### src/rtl/sevenseg_mux_driver.sv
// sevenseg_mux_driver
//   Time-multiplexed driver for N_DIGITS common-segment seven-segment digits.
//   Each digit gets a REFRESH_DIV-cycle slot. The first GUARD_CYCLES of every
//   slot keep all digit enables off so the previous digit's segments do not
//   ghost onto the next one. Digit contents are captured into a shadow
//   register on load and copied to the display register only at frame
//   boundaries, so a frame on the pins is never torn. Per-digit blink blanks
//   a digit every other BLINK_FRAMES-frame half-period.
//
// Ports
//   clk         system clock
//   rst_n       synchronous reset, active low
//   digits_in   5 bits per digit: 0-15 hex, 16 dash, 17-31 blank
//   dp_in       per-digit decimal point request
//   blink_in    per-digit blink enable
//   load        capture strobe for digits_in / dp_in / blink_in
//   seg         segments {a,b,c,d,e,f,g}, seg[6]=a (pin polarity)
//   dp          decimal point segment (pin polarity)
//   dig_sel     one-hot digit enable, bit k drives digit k (pin polarity)
//   frame_tick  one-cycle pulse while the pins show slot 0 of a new frame

module sevenseg_mux_driver #(
  parameter int N_DIGITS       = 4,
  parameter int REFRESH_DIV    = 50000,
  parameter int GUARD_CYCLES   = 2,
  parameter int BLINK_FRAMES   = 50,
  parameter int SEG_ACTIVE_LOW = 0,
  parameter int DIG_ACTIVE_LOW = 1
) (
  input  logic                    clk,
  input  logic                    rst_n,
  input  logic [5*N_DIGITS-1:0]   digits_in,
  input  logic [N_DIGITS-1:0]     dp_in,
  input  logic [N_DIGITS-1:0]     blink_in,
  input  logic                    load,
  output logic [6:0]              seg,
  output logic                    dp,
  output logic [N_DIGITS-1:0]     dig_sel,
  output logic                    frame_tick
);

  localparam int PW = (REFRESH_DIV > 1) ? $clog2(REFRESH_DIV) : 1;
  localparam int IW = (N_DIGITS > 1) ? $clog2(N_DIGITS) : 1;
  localparam int BW = (BLINK_FRAMES > 1) ? $clog2(BLINK_FRAMES) : 1;

  localparam logic [PW-1:0] PRE_LAST  = PW'(REFRESH_DIV - 1);
  localparam logic [IW-1:0] IDX_LAST  = IW'(N_DIGITS - 1);
  localparam logic [BW-1:0] BLK_LAST  = BW'(BLINK_FRAMES - 1);
  localparam logic [PW:0]   GUARD_END = (PW+1)'(GUARD_CYCLES);
  localparam logic          SEG_INV   = (SEG_ACTIVE_LOW != 0);
  localparam logic          DIG_INV   = (DIG_ACTIVE_LOW != 0);

  logic [PW-1:0]               prescaler;
  logic [IW-1:0]               index;
  logic [BW-1:0]               blink_cnt;
  logic                        blink_phase;

  // packed layout matches digits_in: digit k occupies bits [5k+4:5k]
  logic [N_DIGITS-1:0][4:0]    sh_code;
  logic [N_DIGITS-1:0]         sh_dp;
  logic [N_DIGITS-1:0]         sh_blink;
  logic [N_DIGITS-1:0][4:0]    disp_code;
  logic [N_DIGITS-1:0]         disp_dp;
  logic [N_DIGITS-1:0]         disp_blink;

  logic                        slot_end;
  logic                        frame_end;
  logic                        blanked;
  logic [6:0]                  seg_next;
  logic                        dp_next;
  logic [N_DIGITS-1:0]         dig_next;

  function automatic logic [6:0] decode(input logic [4:0] code);
    logic [6:0] pat;
    case (code)
      5'd0:    pat = 7'b1111110;
      5'd1:    pat = 7'b0110000;
      5'd2:    pat = 7'b1101101;
      5'd3:    pat = 7'b1111001;
      5'd4:    pat = 7'b0110011;
      5'd5:    pat = 7'b1011011;
      5'd6:    pat = 7'b1011111;
      5'd7:    pat = 7'b1110000;
      5'd8:    pat = 7'b1111111;
      5'd9:    pat = 7'b1111011;
      5'd10:   pat = 7'b1110111;
      5'd11:   pat = 7'b0011111;
      5'd12:   pat = 7'b1001110;
      5'd13:   pat = 7'b0111101;
      5'd14:   pat = 7'b1001111;
      5'd15:   pat = 7'b1000111;
      5'd16:   pat = 7'b0000001;
      default: pat = 7'b0000000;
    endcase
    return pat;
  endfunction

  assign slot_end  = (prescaler == PRE_LAST);
  assign frame_end = slot_end && (index == IDX_LAST);

  // Next pin values, computed from this cycle's scan state; the registers
  // below give the fixed one-cycle latency to the pins.
  always_comb begin
    blanked  = blink_phase & disp_blink[index];
    seg_next = blanked ? 7'b0000000 : decode(disp_code[index]);
    dp_next  = ~blanked & disp_dp[index];
    dig_next = '0;
    if ({1'b0, prescaler} >= GUARD_END) begin
      dig_next[index] = 1'b1;
    end
  end

  always_ff @(posedge clk) begin
    if (!rst_n) begin
      prescaler   <= '0;
      index       <= '0;
      blink_cnt   <= '0;
      blink_phase <= 1'b0;
      sh_code     <= '1;
      sh_dp       <= '0;
      sh_blink    <= '0;
      disp_code   <= '1;
      disp_dp     <= '0;
      disp_blink  <= '0;
      seg         <= {7{SEG_INV}};
      dp          <= SEG_INV;
      dig_sel     <= {N_DIGITS{DIG_INV}};
      frame_tick  <= 1'b0;
    end else begin
      if (slot_end) begin
        prescaler <= '0;
        index     <= (index == IDX_LAST) ? '0 : index + 1'b1;
      end else begin
        prescaler <= prescaler + 1'b1;
      end

      // Display takes the shadow as it stood before this edge, so a load
      // coinciding with the boundary lands one frame later.
      if (frame_end) begin
        disp_code  <= sh_code;
        disp_dp    <= sh_dp;
        disp_blink <= sh_blink;
        if (blink_cnt == BLK_LAST) begin
          blink_cnt   <= '0;
          blink_phase <= ~blink_phase;
        end else begin
          blink_cnt <= blink_cnt + 1'b1;
        end
      end

      if (load) begin
        sh_code  <= digits_in;
        sh_dp    <= dp_in;
        sh_blink <= blink_in;
      end

      seg        <= seg_next ^ {7{SEG_INV}};
      dp         <= dp_next ^ SEG_INV;
      dig_sel    <= dig_next ^ {N_DIGITS{DIG_INV}};
      frame_tick <= (prescaler == '0) && (index == '0);
    end
  end

endmodule

### config.mk
export PLATFORM = ihp-sg13g2
export DESIGN_NAME = sevenseg_mux_driver
export DESIGN_NICKNAME = d
export VERILOG_FILES = /design/src/rtl/sevenseg_mux_driver.sv
export SDC_FILE = /design/constraint.sdc
export NUM_CORES = 1
export LEC_CHECK = 0
export BUFFER_PORTS_ARGS = -buffer_cell sg13g2_buf_2
export CAP_MARGIN = 40
export CORE_MARGIN = 24
export CORE_UTILIZATION = 40
export CTS_CLUSTER_SIZE = 4
export DETAILED_ROUTE_END_ITERATION = 8
export GPL_TIMING_DRIVEN = 0
export PLACE_DENSITY_LB_ADDON = 0.25
export SYNTH_ARGS = -nofsm -noshare
export SYNTH_HDL_FRONTEND = slang
export SYNTH_SLANG_ARGS = --single-unit
### constraint.sdc
create_clock -name clk -period 1.7 [get_ports clk]
set_clock_uncertainty 0.2 [all_clocks]
set_input_delay 0.255 -clock clk [delete_from_list [all_inputs] [get_ports clk]]
set_output_delay 0.255 -clock clk [all_outputs]
set_load 0.02 [all_outputs]
==> summary.txt, run 1 <==
Timing
  – Setup TNS: 0 ps
  – Post-route worst setup slack: around 110 ps
  – Hold WS: between 15 and 20 ps
  – Fmax achieved: between 0.6 and 0.7 GHz
  – Max-fanout violation count: 1
  – Max-slew violations: 0
  – Minimum clock period: 1590 ps
  – Final worst-path cycle share: 0.933
  – RSZ-0062 raised after global routing: false
  – Slew HR: 0.888
  – Setup Viol. Count Final: 0
  – Worst-margin pin slew: around 280 ps
  – Fin. Hold Viols: 0

Global route
  – Gr usage total: 0.0560
  – First-pass GRT wire length: 23500 um
  – Largest net degree at the start of global routing: 17
  – Initial antenna violation count: 0
  – Vias in the first global route: 3785
  – Total grt overflow: 0

Min path
  – HP Class: input pin to flop
  – Worst hold path stage count: 3
  – Hold path endpoint: sh_code[14]
  – Hold path start: load

Clocking
  – Clock latency at the later pin of the worst-skew pair: 300 ps
  – Clk sink count: 94
  – Root Buffer Master: buf_8
  – CTS tree: done
  – H-tree Lvls: 4
  – Inserted Clock Buffers: 17
  – Clock transition at path regs: 30 ps
  – CTS Buffer Depth: 2

Power
  – Peak VDD IR: 13.0 mV
  – P_int: 4.44 mW
  – Clk pwr share: 0.395
  – Net Switching: 758 uW
  – Pwr Density: 486 mW/mm2
  – Lkg Pwr: between 600 and 700 nW
  – Sw Share: 0.146
  – Logic pwr share: 0.037
  – Seq pwr share: 0.568

Synth
  – Largest family of logic cells by synthesized area: simple AND/OR/NAND/NOR gates
  – #FFs+latches synth: 94
  – Compound-Gate Fraction of Synth Area: 0.0478
  – Register area share after synthesis: 0.575
  – Mapped cell area: approximately 0.008 mm2
  – Simple-gate share of the synthesized area: 0.264
  – Post-synthesis instance total: 450
  – Post-Syn Area per Cell: 17.8 um2
  – Yosys Warn Count: 1
  – XOR/XNOR Fraction of Synth Area: 0.0344
  – Mux contribution to synthesized area: 0.0333
  – Post-synth cell types: 31
  – Main synth FF type: dfrbpq_1

Floorplan
  – Core area: 0.0192 mm2
  – Row count: 36
  – I/O pin count: 44
  – Die ar.: 0.0359 mm2
  – Initial Util: 0.417
  – Die X: between 150 and 200 um
  – Tapcell count: 0
  – Die Height: 190 um

Routing
  – DRT iter0 DRCs: roughly 190
  – Via density: 5.26
  – Metal3 Wirelength: roughly 6400 um
  – DRC: 0
  – Total Wirelength: 14100 um
  – Vias: 3502
  – Metal4 Routed Length: 219 um
  – WL Metal2: 7490 um
  – Drt pass-1 iters: 4
  – Detail Route Antenna Nets: 0
  – DR WL/cell: 21.1 um

Critical path
  – Critical Path Start Type: flop
  – Slowest CP cell: mux4_1
  – Top cell by count, worst path: buf_4
  – Worst reg2reg setup slack: 110 ps
  – Crit. End Element: flop
  – CP arrival: 1540 ps
  – Crit Path Max Fanout: 8
  – Crit path required time: ~1700 ps
  – Worst r2r path cells: 8
  – FF-to-FF End: seg[6]
  – Reg2reg start: index[0]
  – Worst path cell trace: buf_8, buf_4, buf_4, mux4_1, a21oi_2, nand2b_1, buf_1, nor3_1
  – Slowest cell delay on critical path: 260 ps
  – Setup CP Type: flop to flop
  – WP buf/inv: 4
  – Delay-heaviest family, CP: buffers and inverters

Place
  – HPWL after DPL: approximately 11000 um
  – # port buffers: 41
  – Placement Setup Slack: -193 ps
  – GPL Wtd Cong: 0.502
  – Placed Cells: slightly above 600
  – Placed Area: approximately 0.0093 mm2

Run status
  – Status: finished, violations left
  – Failing checks: fanout limit

Flow run
  – Max_cap viols: 0

Layout
  – Final Cell Area: ~0.011 mm2
  – Share of layout cells above drive strength 1: 0.152
  – Final Non-Filler Cells: 666
  – Area growth, synth to finish: 33.5%
  – N_diodes: 0
  – Nets: 697
  – Commonest non-fill, non-tap cells in the layout: 97 x nand2_1, 94 x tiehi, 90 x dfrbpq_1
  – Commonest non-fill, non-tap cell in the layout: nand2_1
[how the worst max path moves through the flow]
| stage | startpoint | endpoint | depth (start not counted) |
|---|---|---|---|
| final | index[0] | seg[6] | 8 |
| after global routing | prescaler[11] | disp_code[0] | 9 |
| after CTS | prescaler[11] | blink_cnt[5] | 8 |
| after detailed placement | index[0] | seg[5] | 7 |
| after global placement | index[1] | seg[2] | 5 |
| after floorplan | prescaler[10] | blink_cnt[4] | 7 |
[Yosys cell counts, drive strengths merged, types with 6 or more instances]
cell | instances | area [um2]
o21ai | 10 | 90.7
nor2 | 29 | 210
buf | 29 | 314
inv | 9 | 49.0
nand2 | 103 | 748
xor2 | 8 | 116
nand2b | 31 | 281
xnor2 | 11 | 160
mux4 | 7 | 267
nand4 | 6 | 65.3
nor3 | 10 | 98.0
dfrbpq | 94 | 4600
nor4 | 6 | 76.2
a21oi | 29 | 263
nand3 | 45 | 408
[area by class of cell]
class,instances,area (um2)
inverter,9,50.8
fill,1038,8510
sequential,94,4610
clock buffer,17,749
multi-input combinational,317,3080
timing repair buffer,104,1190
clock inverter,2,10.9
tie,94,682
buffer,29,321
[kinds of logic after synthesis]
family / Yosys count
simple gates: 250
flops: 94
compound gates: 41
buf+inv: 38
xor+xnor: 19
mux: 7
other cells: 1
[sequential cells by signal (all words and copies together) (netlist names)]
name and count:
index 2, dig_sel 4, disp_code 20, seg 7
disp_blink 4, disp_dp 4, frame_tick 1, prescaler 16
dp 1, sh_dp 4, blink_cnt 6, sh_blink 4
sh_code 20, blink_phase 1
[worst register-to-register path, stage delays in order, from the launching register on]
cell,delay (ps)
dfrbpq_1,190
buf_8,90
buf_4,90
buf_4,140
mux4_1,260
a21oi_2,140
nand2b_1,130
buf_1,110
nor3_1,120
[layer usage]
metal | GRT usage | part of all wire
Metal2 | 0.138 | 0.53
Metal4 | 0 | 0.016
Metal5 | 0 | 0
Metal3 | 0.0905 | 0.45
[power groups by stage]
stage | logic [mW] | clock network (mW) | registers [mW]
finish | 0.191 | 2.05 | 2.95
global route | 0.215 | 2.18 | 2.96
CTS | 0.188 | 2.10 | 2.95
detailed placement | 0.147 | 0 | 2.98
global placement | 0.135 | 0 | 2.98
floorplan | 0.0881 | 0 | 2.97
[what timing repair did]
| action | in CTS | in global routing |
|---|---|---|
| endpoints found under the setup margin | 35 | 48 |
| gates resized for setup | 13 | 26 |
| pin swaps | 3 | 6 |
| setup buffers | 4 | 3 |
| cloned | 0 | 0 |
| hold buffers | 29 | 0 |
| endpoints found under the hold margin | 28 | 0 |
[metrics by stage]
stage               utilization  total power [mW]
finish                    0.557              5.20
global route              0.557              5.35
CTS                       0.550              5.25
detailed placement        0.482              3.12
global placement          0.472              3.11
floorplan                     -              3.06
Note: power is estimated with default switching activity, not from simulation.
==> run 2, diff against run 1 <==
--- a/config.mk
+++ b/config.mk
@@ -7,8 +7,10 @@
 export LEC_CHECK = 0
 export BUFFER_PORTS_ARGS = -buffer_cell sg13g2_buf_2
 export CAP_MARGIN = 40
+export CORE_ASPECT_RATIO = 0.6
 export CORE_MARGIN = 24
 export CORE_UTILIZATION = 40
+export CTS_CLUSTER_DIAMETER = 60
 export CTS_CLUSTER_SIZE = 4
 export DETAILED_ROUTE_END_ITERATION = 8
 export GPL_TIMING_DRIVEN = 0
==> summary.txt, run 2 (synthesis gave the netlist of run 1 again) <==
Global route
  – Vias in the first global route: 3937
  – First-pass GRT wire length: about 24000 um
  – Total grt overflow: 0
  – Initial antenna violation count: 0
  – Gr usage total: 0.0568
  – Largest net degree at the start of global routing: 17

Critical path
  – Crit Path Max Fanout: 8
  – Crit path required time: ~1700 ps
  – CP arrival: 1530 ps
  – Setup CP Type: flop to flop
  – Worst path cell trace: buf_8, buf_4, buf_4, mux4_1, buf_1, inv_2, nor2_1, nor2b_1, nor3_1
  – Slowest CP cell: mux4_1
  – Critical Path Start Type: flop
  – Slowest cell delay on critical path: roughly 260 ps
  – Top cell by count, worst path: buf_4
  – Crit. End Element: flop

Layout
  – Area growth, synth to finish: 33.8%
  – Layout fillers: 1049
  – Commonest non-fill, non-tap cell in the layout: nand2_1
  – Largest registers: disp_code: 20 flops, sh_code: 20 flops, prescaler: 16 flops
  – Nets: 708
  – Commonest non-fill, non-tap cells in the layout: 102 x nand2_1, 94 x tiehi, 90 x dfrbpq_1
  – Final core occ: 0.556
  – N_diodes: 0
  – Share of layout cells above drive strength 1: 0.137
  – Final Non-Filler Cells: around 680

Run status
  – Failing checks: fanout limit
  – Status: finished, violations left

Clocking
  – Clock transition at path regs: 30 ps
  – CTS tree: done
  – Clk sink count: 94
  – Inserted Clock Buffers: 17
  – Clock latency at the later pin of the worst-skew pair: 300 ps
  – CTS Buffer Depth: 2
  – H-tree Lvls: 4
  – Root Buffer Master: buf_8

Timing
  – Max-fanout violation count: 1
  – Worst-margin pin slew: 269 ps
  – Post-route worst setup slack: 129 ps
  – Max-slew violations: 0
  – Setup TNS: 0 ps
  – Setup Viol. Count Final: 0
  – Final worst-path cycle share: 0.924
  – Slew HR: 0.893
  – Fmax achieved: 0.637 GHz
  – RSZ-0062 raised after global routing: false
  – Minimum clock period: around 1600 ps
  – Fin. Hold Viols: 0

Floorplan
  – Initial Util: 0.415
  – Core area: 0.0193 mm2
  – Tapcell count: 0
  – Die X: about 230 um
  – Die ar.: ~0.036 mm2
  – Row count: 28
  – I/O pin count: 44
  – Die Height: 158 um

Place
  – HPWL after DPL: 11300 um
  – Placement Setup Slack: -155 ps
  – Placed Cells: between 600 and 700
  – # port buffers: between 40 and 50
  – GPL Wtd Cong: 0.497

Routing
  – DRT iter0 DRCs: 147
  – Total Wirelength: around 15000 um
  – Vias: 3543
  – Drt pass-1 iters: 4
  – Via density: 5.23
  – Detail Route Antenna Nets: 0
  – DR WL/cell: 21.5 um
  – DRC: 0

Power
  – Lkg Pwr: 607 nW
  – Peak VDD IR: 5.02 mV
  – Pwr Density: 486 mW/mm2

Min path
  – HP Class: input pin to flop

Flow run
  – Max_cap viols: 0
-- run 2: final timing paths --
kind / start / to / slack, ps / depth (start not counted)
worst min register to register: disp_dp[3] / disp_dp[3] / 90 / 2
worst max register to register: index[0] / seg[1] / 130 / 9
worst max-delay path: index[0] / seg[1] / 130 / 9
worst min-delay path: rst_n / blink_cnt[1] / 70 / 3
-- run 2: metrics by stage --
step	total power, mW	hold WS [ps]	area (um2)
floorplan	3.06	72.7	8690
CTS	5.26	51.8	10600
detailed placement	3.13	91.2	9260
finish	5.21	67.2	10700
global route	5.37	92.7	10700
global placement	3.11	85.4	9060
-- run 2: layout make-up --
| type | instances | area [um2] | area share |
|---|---|---|---|
| clock inverter | 2 | 10.9 | 0.00102 |
| timing repair buffer | 115 | 1260 | 0.117 |
| buffer | 29 | 316 | 0.0294 |
| inverter | 9 | 50.8 | 0.00474 |
| multi-input combinational | 317 | 3050 | 0.284 |
| sequential | 94 | 4610 | 0.430 |
| tie | 94 | 682 | 0.0636 |
| clock buffer | 17 | 749 | 0.0699 |
-- run 2: timing repair --
action	4_1_cts	5_1_grt
endpoints found under the setup margin	43	46
setup buffers	7	8
hold buffers	32	0
pin swaps	2	3
hold endpoints to repair	28	0
gates resized for setup	8	16
-- run 2: critical path: cells and delay by family (launching register included) --
family        cells  cell delay [ps]
buf+inv           5              560
mux               1              260
simple gates      3              230
flops             1              180
-- run 2: layer usage --
metal	vias up	wire, um	track usage
Metal1	1950	-	-
Metal2	1550	7100	0.132
Metal3	43	7200	0.0988
Metal4	0	292	0.000619
Metal5	-	0	0
-- run 2: power breakdown --
part | total [mW] | internal, mW | switching, mW
clock network | 2.06 | 1.41 | 0.649
registers | 2.96 | 2.93 | 0.0203
logic | 0.197 | 0.0993 | 0.0972
total | 5.21 | 4.45 | 0.767
